$ cat config.mk
export PLATFORM = ihp-sg13g2
export DESIGN_NAME = cu_mul
export DESIGN_NICKNAME = d
export VERILOG_FILES = /design/src/rtl/cu_mul_pkg.sv /design/src/rtl/cu_mul_core.sv /design/src/rtl/cu_mul.sv
export SDC_FILE = /design/constraint.sdc
export NUM_CORES = 1
export LEC_CHECK = 0
export BUFFER_PORTS_ARGS = -buffer_cell sg13g2_buf_4
export CAP_MARGIN = 30
export CORE_MARGIN = 30
export CORE_UTILIZATION = 58
export DETAILED_ROUTE_END_ITERATION = 8
export PLACE_DENSITY = 0.8
export SLEW_MARGIN = 20
export SYNTH_ARGS = -nofsm -noshare
export SYNTH_HDL_FRONTEND = slang
export SYNTH_SLANG_ARGS = --single-unit
$ cat constraint.sdc
create_clock -name clk -period 3.53 [get_ports clk]
set_clock_uncertainty 0.2 [all_clocks]
set_input_delay 0.353 -clock clk [delete_from_list [all_inputs] [get_ports clk]]
set_output_delay 0.353 -clock clk [all_outputs]
set_load 0.1 [all_outputs]
$ cat src/rtl/cu_mul_pkg.sv
// Shared compute-unit package: multiplier opcodes, FSM encoding and saturation limits.
package cu_mul_pkg;

    localparam int unsigned CU_DATA_WIDTH   = 16;
    localparam int unsigned CU_SIGNAL_WIDTH = 3;
    localparam int unsigned CU_MR_WIDTH     = 2 * CU_DATA_WIDTH;

    localparam logic [CU_SIGNAL_WIDTH-1:0] MUL_OP_MULS  = 3'b000;
    localparam logic [CU_SIGNAL_WIDTH-1:0] MUL_OP_MULU  = 3'b001;
    localparam logic [CU_SIGNAL_WIDTH-1:0] MUL_OP_MACS  = 3'b010;
    localparam logic [CU_SIGNAL_WIDTH-1:0] MUL_OP_MSUBS = 3'b011;
    localparam logic [CU_SIGNAL_WIDTH-1:0] MUL_OP_CLRMR = 3'b100;

    // Two's complement extremes of the MR accumulator
    localparam logic [CU_MR_WIDTH-1:0] MUL_SAT_POS = {1'b0, {(CU_MR_WIDTH-1){1'b1}}};
    localparam logic [CU_MR_WIDTH-1:0] MUL_SAT_NEG = {1'b1, {(CU_MR_WIDTH-1){1'b0}}};

    typedef enum logic [1:0] {
        ST_IDLE = 2'd0,
        ST_CALC = 2'd1,
        ST_ACC  = 2'd2
    } mul_state_e;

endpackage

$ cat src/rtl/cu_mul_core.sv
// Radix-2 shift-add iteration datapath: partial product, multiplicand/multiplier shifters, counter.
module cu_mul_core #(
    parameter int unsigned DATA_WIDTH = 16
) (
    input  logic                      clk,
    input  logic                      reset,
    input  logic                      load_i,
    input  logic                      step_i,
    input  logic [DATA_WIDTH-1:0]     mcand_i,
    input  logic [DATA_WIDTH-1:0]     mplier_i,
    output logic [2*DATA_WIDTH-1:0]   product_o,
    output logic                      last_c
);

    localparam int unsigned PW = 2 * DATA_WIDTH;
    localparam int unsigned CW = $clog2(DATA_WIDTH + 1);

    logic [PW-1:0]         pp_q;
    logic [PW-1:0]         mcand_q;
    logic [DATA_WIDTH-1:0] mplier_q;
    logic [CW-1:0]         cnt_q;

    always_ff @(posedge clk or posedge reset) begin
        if (reset) begin
            pp_q     <= '0;
            mcand_q  <= '0;
            mplier_q <= '0;
            cnt_q    <= '0;
        end else if (load_i) begin
            pp_q     <= '0;
            mcand_q  <= PW'(mcand_i);
            mplier_q <= mplier_i;
            cnt_q    <= '0;
        end else if (step_i) begin
            if (mplier_q[0]) begin
                pp_q <= pp_q + mcand_q;
            end
            mcand_q  <= mcand_q << 1;
            mplier_q <= mplier_q >> 1;
            cnt_q    <= cnt_q + CW'(1);
        end
    end

    assign product_o = pp_q;
    assign last_c    = (cnt_q == CW'(DATA_WIDTH - 1));

endmodule

$ cat src/rtl/cu_mul.sv
// Iterative multiply / multiply-accumulate unit with MR accumulator and sticky overflow flag.
// Define CU_MUL_SAT_EN to saturate MR on MACS/MSUBS overflow instead of wrapping.
module cu_mul
    import cu_mul_pkg::*;
#(
    parameter int unsigned DATA_WIDTH   = CU_DATA_WIDTH,
    parameter int unsigned SIGNAL_WIDTH = CU_SIGNAL_WIDTH
) (
    input  logic                    clk,
    input  logic                    reset,
    input  logic                    ps_mul_en,
    input  logic [SIGNAL_WIDTH-1:0] ps_mul_op,
    input  logic [DATA_WIDTH-1:0]   xb_mul_dx,
    input  logic [DATA_WIDTH-1:0]   xb_mul_dy,
    output logic [DATA_WIDTH-1:0]   mul_xb_dl,
    output logic [DATA_WIDTH-1:0]   mul_xb_dh,
    output logic                    mul_ps_busy,
    output logic                    mul_ps_done,
    output logic                    mul_ps_mv
);

    localparam int unsigned PW = 2 * DATA_WIDTH;

    mul_state_e              state_q;
    logic [SIGNAL_WIDTH-1:0] op_q;
    logic                    sign_q;
    logic [PW-1:0]           mr_q, mr_d;
    logic                    mv_q, mv_d;
    logic                    busy_q, done_q;

    logic                    is_mul_c, op_signed_c, x_neg_c, y_neg_c, start_c, last_c;
    logic [DATA_WIDTH-1:0]   x_mag_c, y_mag_c;
    logic [PW-1:0]           product_c, prod_c, sum_c, diff_c;
    logic                    add_ovf_c, sub_ovf_c;

    // Start decode and operand sign/magnitude split; |0x8000| is exact as an unsigned value
    assign is_mul_c    = (ps_mul_op == SIGNAL_WIDTH'(MUL_OP_MULS))  || (ps_mul_op == SIGNAL_WIDTH'(MUL_OP_MULU)) ||
                         (ps_mul_op == SIGNAL_WIDTH'(MUL_OP_MACS))  || (ps_mul_op == SIGNAL_WIDTH'(MUL_OP_MSUBS));
    assign op_signed_c = (ps_mul_op != SIGNAL_WIDTH'(MUL_OP_MULU));
    assign x_neg_c     = op_signed_c & xb_mul_dx[DATA_WIDTH-1];
    assign y_neg_c     = op_signed_c & xb_mul_dy[DATA_WIDTH-1];
    assign x_mag_c     = x_neg_c ? DATA_WIDTH'(~xb_mul_dx + DATA_WIDTH'(1)) : xb_mul_dx;
    assign y_mag_c     = y_neg_c ? DATA_WIDTH'(~xb_mul_dy + DATA_WIDTH'(1)) : xb_mul_dy;
    assign start_c     = (state_q == ST_IDLE) && ps_mul_en;

    cu_mul_core #(.DATA_WIDTH(DATA_WIDTH)) u_core (
        .clk       (clk),
        .reset     (reset),
        .load_i    (start_c && is_mul_c),
        .step_i    (state_q == ST_CALC),
        .mcand_i   (x_mag_c),
        .mplier_i  (y_mag_c),
        .product_o (product_c),
        .last_c    (last_c)
    );

    assign prod_c    = sign_q ? PW'(~product_c + PW'(1)) : product_c;
    assign sum_c     = mr_q + prod_c;
    assign diff_c    = mr_q - prod_c;
    assign add_ovf_c = (mr_q[PW-1] == prod_c[PW-1]) && (sum_c[PW-1]  != mr_q[PW-1]);
    assign sub_ovf_c = (mr_q[PW-1] != prod_c[PW-1]) && (diff_c[PW-1] != mr_q[PW-1]);

    // Accumulator update applied in ACC
    always_comb begin
        mr_d = mr_q;
        mv_d = mv_q;
        case (op_q)
            SIGNAL_WIDTH'(MUL_OP_MULS),
            SIGNAL_WIDTH'(MUL_OP_MULU): mr_d = prod_c;
            SIGNAL_WIDTH'(MUL_OP_MACS): begin
                mr_d = sum_c;
                if (add_ovf_c) begin
                    mv_d = 1'b1;
`ifdef CU_MUL_SAT_EN
                    mr_d = mr_q[PW-1] ? PW'(MUL_SAT_NEG) : PW'(MUL_SAT_POS);
`endif
                end
            end
            SIGNAL_WIDTH'(MUL_OP_MSUBS): begin
                mr_d = diff_c;
                if (sub_ovf_c) begin
                    mv_d = 1'b1;
`ifdef CU_MUL_SAT_EN
                    mr_d = mr_q[PW-1] ? PW'(MUL_SAT_NEG) : PW'(MUL_SAT_POS);
`endif
                end
            end
            SIGNAL_WIDTH'(MUL_OP_CLRMR): begin
                mr_d = '0;
                mv_d = 1'b0;
            end
            default: ;
        endcase
    end

    // Sequencing FSM with registered busy/done
    always_ff @(posedge clk or posedge reset) begin
        if (reset) begin
            state_q <= ST_IDLE;
            op_q    <= '0;
            sign_q  <= 1'b0;
            mr_q    <= '0;
            mv_q    <= 1'b0;
            busy_q  <= 1'b0;
            done_q  <= 1'b0;
        end else begin
            done_q <= 1'b0;
            case (state_q)
                ST_IDLE: begin
                    if (ps_mul_en) begin
                        op_q    <= ps_mul_op;
                        sign_q  <= x_neg_c ^ y_neg_c;
                        busy_q  <= 1'b1;
                        state_q <= is_mul_c ? ST_CALC : ST_ACC;
                    end
                end
                ST_CALC: begin
                    if (last_c) begin
                        state_q <= ST_ACC;
                    end
                end
                ST_ACC: begin
                    mr_q    <= mr_d;
                    mv_q    <= mv_d;
                    done_q  <= 1'b1;
                    busy_q  <= 1'b0;
                    state_q <= ST_IDLE;
                end
                default: state_q <= ST_IDLE;
            endcase
        end
    end

    assign mul_xb_dl   = mr_q[DATA_WIDTH-1:0];
    assign mul_xb_dh   = mr_q[PW-1:DATA_WIDTH];
    assign mul_ps_busy = busy_q;
    assign mul_ps_done = done_q;
    assign mul_ps_mv   = mv_q;

endmodule

==> impl_metrics.csv, run 1 <==
group,metric,value,unit
outcome,status,"finished, violations left",
outcome,violations,"fanout limit, setup timing",
synth,synth_comb_area_leader,"simple AND/OR/NAND/NOR gates",
cts,clock_latency,0.38,ns
layout,final_area,25400,µm²
floorplan,die_w,256,µm
pwr,internal-power,0.00715,W
sta,finalHoldViolCount,0,
pwr,irDropWorstVdd,9.79,mV
grt,grt_max_degree,17,
drt,vias,12900,
sta,fin_crit,3.74,ns
drt,drt_iter0_drc,976,
synth,synthXorXnorAreaFrac,11.5,%
synth,yosysWarnings,1,
sta,fin_ws,-0.210,ns
pwr,cellLeakagePower,946,nW
drt,wl_metal3,21.1,mm
floorplan,dieArea,65500,µm²
worst_setup_path,slowest_delay,0.30,ns
placement,dp_hpwl,36.2,mm
synth,muxShareOfSynthArea,3.02,%
cts,cts_buffers,49,
pwr,seqPwrFrac,24.8,%
grt,grt_antenna_before_repair,0,
sta,drv_fanout,1,
sta,finalSetupViolations,4,
drt,highest_layer,"Metal5",
sta,fmax,267,MHz
worst_setup_path,cpMaxStageDelayCell,"or4_1",
grt,grt_pass1_vias,12000,
synth,synth_area,22300,µm²
synth,synth-compound-area-share,21.2,%
drt,postRouteAntennaNets,0,
cts,tritoncts,"built",
cts,htreeDepth,5,
worst_setup_path,r2r_cells,24,
worst_setup_path,path_cells,"or4_1 > o21ai_1 > buf_1 > xnor2_1 > buf_1 > buf_2 > nand4_1 > a221oi_1 > buf_2 > or3_1 > and4_2 > a221oi_1 > nor3_2 > a21oi_2 > nor4_2 > nor4_2 > a221oi_1 > o21ai_1 > buf_2 > a21oi_1 > or3_1 > and3_1 > a221oi_1 > o21ai_1",
pwr,pwr-share-comb,60.3,%
layout,synthToLayoutAreaGrowth,14.3,%
layout,drive_gt1_share,9.93,%
placement,dp_cells,1816,
synth,netlist-cell-type-count,37,
synth,synth_fp_nets,1796,
grt,grt_first_pass_wirelength,76.1,mm
synth,synthesis.instances,1758,
floorplan,fp.dieH,256,µm
drt,drt_drc_violations_left,0,
hold_path,hold_class,"reg2reg",
sta,fin_setup_tns,-0.652,ns
drt,wl_per_cell,25.1,µm
worst_setup_path,critPathKind,"reg2reg",
sta,rsz0062_at_grt,"true",
worst_setup_path,critPathMaxFanout,5,
layout,fin_cells,1944,
sta,finalCritPeriodShare,106,%
drt,drt-total-wl,48.8,mm
sta,slew_headroom,82.5,%
sta,worst_pin_slew,0.438,ns
grt,overflow,0,
drt,vias_per_cell,6.64,
drt,route.metal4.wl,4.03,mm
pwr,p_per_area,502,nW/µm²
pwr,clkPwrFrac,14.9,%
worst_setup_path,crit_path_end_kind,"register",
drt,drtPass1Iterations,5,
worst_setup_path,r2r_end,"mr_q[30]",
worst_setup_path,r2r_slack,-0.21,ns
synth,ys_ff_latch,126,
run,maxCapViolations,0,
synth,synth-main-ff-cell,"dfrbpq_1",
floorplan,rows,51,
cts,clock_sinks,126,
worst_setup_path,critPathLaunch,"u_core.product_o[0]",
worst_setup_path,crit_end,"mr_q[30]",
cts,cts.clk_slew.worst_paths,0.02,ns
synth,synth-simple-area-share,25.7,%
worst_setup_path,worstSetupStartpointType,"register",
worst_setup_path,cpMostUsedCell,"a221oi_1",
drt,wirelength_metal2,23.7,mm
worst_setup_path,crit_required,3.56,ns
pwr,p_switching,0.00562,W
worst_setup_path,reg2reg_from,"u_core.product_o[0]",
layout,nets,1982,
cts,clk_path_buf_depth,3,
synth,ys_seq_area_share,27.7,%
cts,clock-root-buffer,"buf_8",
sta,drv_slew,0,
floorplan,initial_utilization,59.1,%
floorplan,core,37700,µm²
pwr,swShare,44.0,%
placement,gp_congestion,0.552,
synth,postSynthAreaPerCell,12.7,µm²
grt,grt_util_all_layers,9.51,%
placement,portBuffers,72,
layout,num_antenna_cells,0,
floorplan,n_tap_cell,0,
worst_setup_path,crit_arrival,3.77,ns
placement,placed_area,22800,µm²
floorplan,ioPinCount,73,
[cell type report]
| cell class | instances | area [µm²] |
|---|---|---|
| clock buffer | 49 | 1500 |
| clock inverter | 2 | 10.9 |
| fill | 1831 | 12200 |
| inverter | 64 | 354 |
| multi-input combinational | 1339 | 13800 |
| sequential | 126 | 6180 |
| timing repair buffer | 364 | 3590 |
[layer usage]
layer   up-vias  track usage [%]
Metal1     6405                -
Metal3      652             15.0
Metal2     5841             23.5
Metal4        8            0.449
Metal5        -                0
[critical path: cells and delay by family, from the launching register on]
family,cells,cell delay [ns]
flip-flops,1,0.19
buffers and inverters,5,0.55
AND/OR/NAND/NOR,9,1.39
AO/OA/AOI/OAI,9,1.12
XOR/XNOR,1,0.12
[synth_stat cells, types with 13 or more instances]
library cell,number,area [µm²]
buf_1,175,1270
o21ai_1,224,2030
nor2_1,134,973
a21oi_1,112,1020
buf_4,17,247
nand2_1,207,1500
xor2_1,58,842
a221oi_1,38,552
or2_1,17,154
nor3_1,54,490
nor2b_1,31,281
or3_1,20,254
buf_2,26,236
mux2_1,37,671
nand3_1,52,472
and2_1,35,318
a22oi_1,48,521
nand3b_1,13,165
nand2b_1,35,318
nand4_1,16,174
inv_1,63,343
dfrbpq_1,126,6170
a21o_1,39,495
xnor2_1,118,1710
[through the flow]
stage	utilization (%)	hold WS (ns)	setup slack [ns]	total power (W)
2_1_floorplan	-	0.0703	-0.146	0.00899
3_3_place_gp	60.7	0.0853	0.00378	0.0101
3_5_place_dp	60.7	0.0943	-0.128	0.0103
4_1_cts	66.5	0.00525	-0.0463	0.0124
5_1_grt	67.5	0.114	-0.503	0.0136
6_report	67.5	0.0956	-0.210	0.0128
[sequential cells by signal, indices dropped and copies added (netlist names)]
register          flops
mr_q                 32
u_core.mcand_q       32
u_core.product_o     32
u_core.mplier_q      16
u_core.cnt_q          5
op_q                  3
state_q               2
mul_ps_busy           1
mul_ps_done           1
mul_ps_mv             1
sign_q                1
[repair_timing]
action | 4_1_cts | 5_1_grt
hold buffers | 34 | 2
pin swaps | 14 | 31
endpoints found under the hold margin | 35 | 2
setup buffers | 11 | 32
gates resized for setup | 13 | 27
endpoints found under the setup margin | 5 | 16
[worst min path at each step]
stage / from / end / slack (ns) / depth (start not counted)
2_1_floorplan: u_core.mplier_q[15] / u_core.mplier_q[15] / 0.07 / 2
3_5_place_dp: u_core.mcand_q[31] / u_core.mcand_q[31] / 0.09 / 2
6_report: mul_ps_busy / mul_ps_busy / 0.1 / 2
5_1_grt: u_core.mplier_q[0] / u_core.mplier_q[0] / 0.11 / 2
4_1_cts: xb_mul_dx[13] / u_core.mcand_q[13] / 0.005 / 3
3_3_place_gp: mul_ps_busy / mul_ps_busy / 0.09 / 2
[kinds of logic (layout without fill, tap and decap cells)]
group / after synthesis / count (layout)
xor+xnor: 176 / 176
compound gates: 468 / 468
buf+inv: 293 / 479
flops: 126 / 126
mux: 37 / 37
simple gates: 658 / 658
[power groups by stage]
stage | sequential (W) | clock, W | combinational [W]
5_1_grt | 0.00324 | 0.00199 | 0.00834
3_5_place_dp | 0.00317 | 0 | 0.00712
2_1_floorplan | 0.00340 | 0 | 0.00559
6_report | 0.00317 | 0.00190 | 0.00770
4_1_cts | 0.00317 | 0.00191 | 0.00729
3_3_place_gp | 0.00314 | 0 | 0.00692
[layout by cell type (no fill, tap or decap), types with 38 or more instances in the layout]
master,synthesis,routed
a21o_1,39,39
dfrbpq_1,126,122
a221oi_1,38,38
nand2_1,207,205
xor2_1,58,58
a22oi_1,48,48
nor3_1,54,52
nor2_1,134,134
inv_1,63,65
buf_4,17,74
o21ai_1,224,224
nand3_1,52,52
buf_1,175,225
a21oi_1,112,106
xnor2_1,118,118
Note: power is estimated with default switching activity, not from simulation.
==> run 2, diff against run 1 <==
Settings changed: SYNTH_HIERARCHICAL set to 1.
==> run 2 against run 1 <==
Net effect:
- the flow still finishes with violations (fanout limit, setup timing)
- critical path depth decreased by 1
- sequential share of layout area down 1.6 points
- die area grew 3.8%
- register-to-register slack is essentially flat
- non-clock buffer count rose by 21
- worst hold slack lost 0.066 ns
==> impl_metrics.csv, run 2 <==
group,metric,value,unit
cts,clock_sinks,126,
run,maxCapViolations,0,
sta,slew_headroom,78.2,%
layout,num_antenna_cells,0,
worst_setup_path,crit_path_end_kind,"register",
synth,netlist-cell-type-count,35,
synth,synth_fp_nets,1924,
sta,rsz0062_at_grt,"true",
floorplan,die_w,261,µm
grt,grt_max_degree,17,
drt,postRouteAntennaNets,0,
sta,fin_setup_tns,-0.762,ns
grt,grt_util_all_layers,9.51,%
cts,cts.clk_slew.worst_paths,0.02,ns
sta,drv_slew,0,
sta,worst_pin_slew,0.546,ns
floorplan,n_tap_cell,0,
cts,clock_latency,0.38,ns
floorplan,core,40100,µm²
floorplan,initial_utilization,58.2,%
layout,drive_gt1_share,9.24,%
drt,drt-total-wl,51.6,mm
synth,synth-main-ff-cell,"dfrbpq_1",
worst_setup_path,crit_required,3.56,ns
sta,drv_fanout,1,
synth,yosysMostFrequentCell,"o21ai_1",
sta,fin_crit,3.73,ns
floorplan,rows,53,
hold_path,hold_depth,4,
drt,drt_drc_violations_left,0,
cts,clk_path_buf_depth,3,
layout,fillers,1995,
synth,synth_common_cells,"o21ai_1, nor2_1, nand2_1",
sta,finalHoldViolCount,0,
placement,preCtsSetupSlack,-0.177,ns
floorplan,dieArea,67900,µm²
synth,synth_area,23400,µm²
outcome,status,"finished, violations left",
placement,dp_cells,2012,
drt,drtPass1Iterations,5,
worst_setup_path,critPathMaxFanout,5,
grt,grt_first_pass_wirelength,80.2,mm
worst_setup_path,worstSetupStartpointType,"register",
placement,dp_hpwl,38.9,mm
outcome,violations,"fanout limit, setup timing",
synth,synth_top_area_share,26.4,%
sta,fin_ws,-0.197,ns
drt,wl_per_cell,24.0,µm
grt,busiest_layer,"Metal2",
drt,drt_iter0_drc,1137,
floorplan,fp.dieH,261,µm
floorplan,ioPinCount,73,
cts,tritoncts,"built",
grt,use_metal3,14.6,%
layout,final_common_cell,"buf_1",
worst_setup_path,crit_arrival,3.76,ns
cts,cts_buffers,49,
synth,ys_top_cells_by_area,"dfrbpq_1, xnor2_1, o21ai_1, nor2_1, a21oi_1",
drt,vias_per_cell,6.54,
grt,grtUsagemetal2,24.0,%
cts,clock-root-buffer,"buf_8",
hold_path,hold_class,"in2reg",
synth,postSynthAreaPerCell,12.4,µm²
synth,yosys.area.top_type,"dfrbpq_1",
layout,nets,2191,
grt,grt_pass1_vias,12900,
grt,overflow,0,
worst_setup_path,critPathKind,"reg2reg",
cts,htreeDepth,5,
placement,portBuffers,72,
drt,vias,14100,
sta,finalSetupViolations,9,
grt,grt_use_metal4,0.477,%
layout,fin_cells,2153,
grt,grt_antenna_before_repair,0,
worst_setup_path,r2r_cells,23,
synth,yosysWarnings,4,
sta,fmax,268,MHz
synth,ys_ff_latch,126,
sta,finalCritPeriodShare,106,%
layout,final_cell_mix,"buf_1, o21ai_1, nor2_1, nand2_1, xnor2_1",
synth,synthesis.instances,1886,
sta,worst_hold_slack,0.0297,ns
placement,gp_congestion,0.526,
synth,ys_seq_area_share,26.4,%
layout,synthToLayoutAreaGrowth,16.7,%
[run 2: changes by cell type after synthesis, sizes merged, moves of 10 or more]
cell	delta
nor2b	+31
nand2b	+18
o21ai	-18
nor4	+17
nand2	-23
nand3	+19
mux2	-17
buf	-60
a21oi	+41
xnor2	+34
nor3	-10
a221oi	+10
nor2	+71
[run 2: worst max-delay path, cell delays in order, from the launching register on]
cell	delay, ns
dfrbpq_2	0.19
or4_1	0.31
o21ai_1	0.13
buf_2	0.12
buf_1	0.09
mux2_1	0.17
o21ai_1	0.14
o21ai_1	0.11
a221oi_1	0.13
a221oi_1	0.12
buf_2	0.12
buf_1	0.07
o21ai_1	0.17
buf_1	0.12
o21ai_1	0.08
a22oi_1	0.20
nor4_2	0.08
nor4_2	0.17
o21ai_1	0.15
nand4_1	0.08
nand4_1	0.19
xnor2_1	0.17
mux2_1	0.21
o21ai_1	0.08
[run 2: kinds of logic after synthesis]
| logic type | synth area share, % |
|---|---|
| compound gates | 20.9 |
| xor+xnor | 13.6 |
| buf+inv | 8.00 |
| flops | 26.4 |
| mux | 1.55 |
| simple gates | 29.5 |
[run 2: area by class of cell]
type | count | area, µm² | area share [%]
inverters | 73 | 397 | 1.46
flip-flops and latches | 126 | 6180 | 22.7
clock buffers | 49 | 1500 | 5.52
multi-input cells | 1518 | 15500 | 56.9
clock inverters | 2 | 10.9 | 0.0399
repair buffers | 385 | 3660 | 13.4
[run 2: routing by layer]
layer   vias to the layer above  routed length (µm)
Metal3                      639               22100
Metal2                     6362               25500
Metal5                        -                  24
Metal4                        8                4060
Metal1                     7065                   -
[run 2: metrics by stage]
stage / utilization (%) / instance area [µm²]
detailed placement: 61.3 / 24600
finish: 68.0 / 27300
global placement: 61.3 / 24600
floorplan: - / 23400
global route: 68.0 / 27300
CTS: 66.7 / 26800
[run 2: worst paths after layout]
check	start	to	slack, ns
hold / removal	xb_mul_dy[4]	u_core/mplier_q[4]	0.03
setup reg to reg	u_core/product_o[0]	mr_q[31]	-0.20
hold reg to reg	mul_ps_busy	mul_ps_busy	0.09
setup / recovery	u_core/product_o[0]	mr_q[31]	-0.20
min in group asynchronous	reset	u_core/product_o[23]	0.06
max in group asynchronous	reset	mr_q[6]	2.26
[run 2: timing repair]
item	in CTS	in global routing
endpoints found under the hold margin	27	0
pin swaps	27	47
cloned	0	0
hold buffers	26	0
setup endpoints to repair	7	11
gates resized for setup	14	27
setup buffers	20	46
Power of run 2 is not shown: default switching activity piles up to over one toggle a cycle in this logic, so the estimate is an artifact.
==> run 3, diff against run 2 <==
Settings changed: REMOVE_ABC_BUFFERS set to 1.
==> run 3 against run 2 <==
Net effect:
- the flow still finishes with violations (fanout limit, setup timing)
- first-iteration DRC count fell by 2.2%
- critical path depth rose by 12
- global-route usage barely moved
- cell count rose by 0.93%
- register-to-register slack improved by 0.097 ns
- worst hold slack got worse by 0.0031 ns
- fmax rose by 2.7%
- setup slack improved by 0.097 ns
- non-clock buffer count rose by 20
- routed wire length rose by 0.92%
- critical path type unchanged
- critical endpoint is now mr_q[12]
==> impl_metrics.csv, run 3 (synthesis results as in run 2) <==
group,metric,value,unit
outcome,status,"finished, violations left",
outcome,violations,"fanout limit, setup timing",
sta,finalSetupViolations,7,
sta,slew_headroom,76.6,%
sta,fin_ws,-0.100,ns
sta,fin_setup_tns,-0.256,ns
grt,grt_use_metal4,0.402,%
worst_setup_path,worstSetupStartpointType,"register",
floorplan,initial_utilization,58.2,%
floorplan,dieArea,67900,µm²
worst_setup_path,critPathMaxFanout,4,
cts,tritoncts,"built",
cts,cts.clk_slew.worst_paths,0.03,ns
sta,rsz0062_at_grt,"true",
worst_setup_path,crit_arrival,3.67,ns
floorplan,die_w,261,µm
placement,portBuffers,72,
grt,grt_first_pass_wirelength,79.9,mm
hold_path,hold_class,"in2reg",
sta,finalHoldViolCount,0,
drt,drt_iter0_drc,1112,
sta,drv_fanout,1,
layout,num_antenna_cells,0,
cts,clock_latency,0.37,ns
floorplan,ioPinCount,73,
layout,drive_gt1_share,9.25,%
floorplan,n_tap_cell,0,
floorplan,core,40100,µm²
floorplan,fp.dieH,261,µm
drt,wl_metal3,22.2,mm
sta,worst_hold_slack,0.0266,ns
cts,clock-root-buffer,"buf_8",
sta,worst_pin_slew,0.586,ns
layout,nets,2211,
worst_setup_path,crit_path_end_kind,"register",
drt,drt_drc_violations_left,0,
sta,fmax,275,MHz
worst_setup_path,cpMaxStageDelayCell,"or4_1",
drt,postRouteAntennaNets,0,
drt,drt-total-wl,52.1,mm
grt,grt_max_degree,17,
worst_setup_path,critPathKind,"reg2reg",
grt,grt_util_all_layers,9.49,%
sta,fin_crit,3.63,ns
sta,finalCritPeriodShare,103,%
placement,placed_area,24500,µm²
worst_setup_path,cpMostUsedCell,"buf_1",
grt,grt_antenna_before_repair,0,
worst_setup_path,slowest_delay,0.25,ns
placement,gp_congestion,0.505,
placement,dp_hpwl,38.8,mm
drt,vias,14200,
cts,cts_buffers,49,
layout,final_common_cell,"buf_1",
drt,route.metal4.wl,4.12,mm
worst_setup_path,crit_required,3.57,ns
grt,overflow,0,
cts,clk_path_buf_depth,3,
cts,clock_sinks,126,
sta,drv_slew,0,
grt,grtUsagemetal2,23.8,%
placement,preCtsSetupSlack,-0.139,ns
floorplan,rows,53,
grt,busiest_layer,"Metal2",
drt,vias_per_cell,6.56,
grt,grt_pass1_vias,12900,
drt,wirelength_metal2,25.6,mm
layout,final_area,27400,µm²
drt,drtPass1Iterations,5,
run,maxCapViolations,0,
grt,use_metal3,14.7,%
drt,wl_per_cell,24.0,µm
layout,synthToLayoutAreaGrowth,17.5,%
layout,final_cell_mix,"buf_1, o21ai_1, nor2_1, nand2_1, xnor2_1",
cts,htreeDepth,5,
## run 3: final cells by class
cell class | instances | area, µm²
flip-flops and latches | 126 | 6180
inverters | 73 | 399
clock buffers | 49 | 1500
multi-input cells | 1518 | 15500
fillers | 2012 | 12700
clock inverters | 2 | 10.9
repair buffers | 405 | 3810
## run 3: metrics by stage
step,utilization [%],instances
global placement,61.1,2002
global route,68.4,2173
finish,68.4,2173
CTS,66.2,2089
detailed placement,61.1,2002
floorplan,-,1717
## run 3: path summary, 6_finish.rpt
kind	cells after the start	start	slack [ns]	to
setup reg to reg	35	u_core/product_o[7]	-0.10	mr_q[12]
hold reg to reg	2	mul_ps_busy	0.09	mul_ps_busy
hold / removal	4	xb_mul_dx[12]	0.03	u_core/mcand_q[12]
min in group asynchronous	2	reset	0.12	u_core/product_o[21]
setup / recovery	35	u_core/product_o[7]	-0.10	mr_q[12]
max in group asynchronous	6	reset	2.13	u_core/cnt_q[3]
## run 3: routing by layer
layer,up-vias,part of all wire (%)
Metal5,-,0.31
Metal4,32,7.9
Metal3,720,43
Metal2,6377,49
Metal1,7116,-
## run 3: worst max-delay path: cells and delay by family (launching register included)
family / cells / cell delay (ns)
xor+xnor: 1 / 0.12
simple gates: 2 / 0.40
flops: 1 / 0.20
compound gates: 5 / 0.58
buf+inv: 27 / 2.00
## run 3: repair_timing
item,4_1_cts,5_1_grt
endpoints found under the hold margin,28,0
setup endpoints to repair,4,12
hold buffers,27,0
gates cloned,0,0
gates resized for setup,4,54
setup buffers,9,85
pin swaps,10,67
Power of run 3 is left out for the same reason.
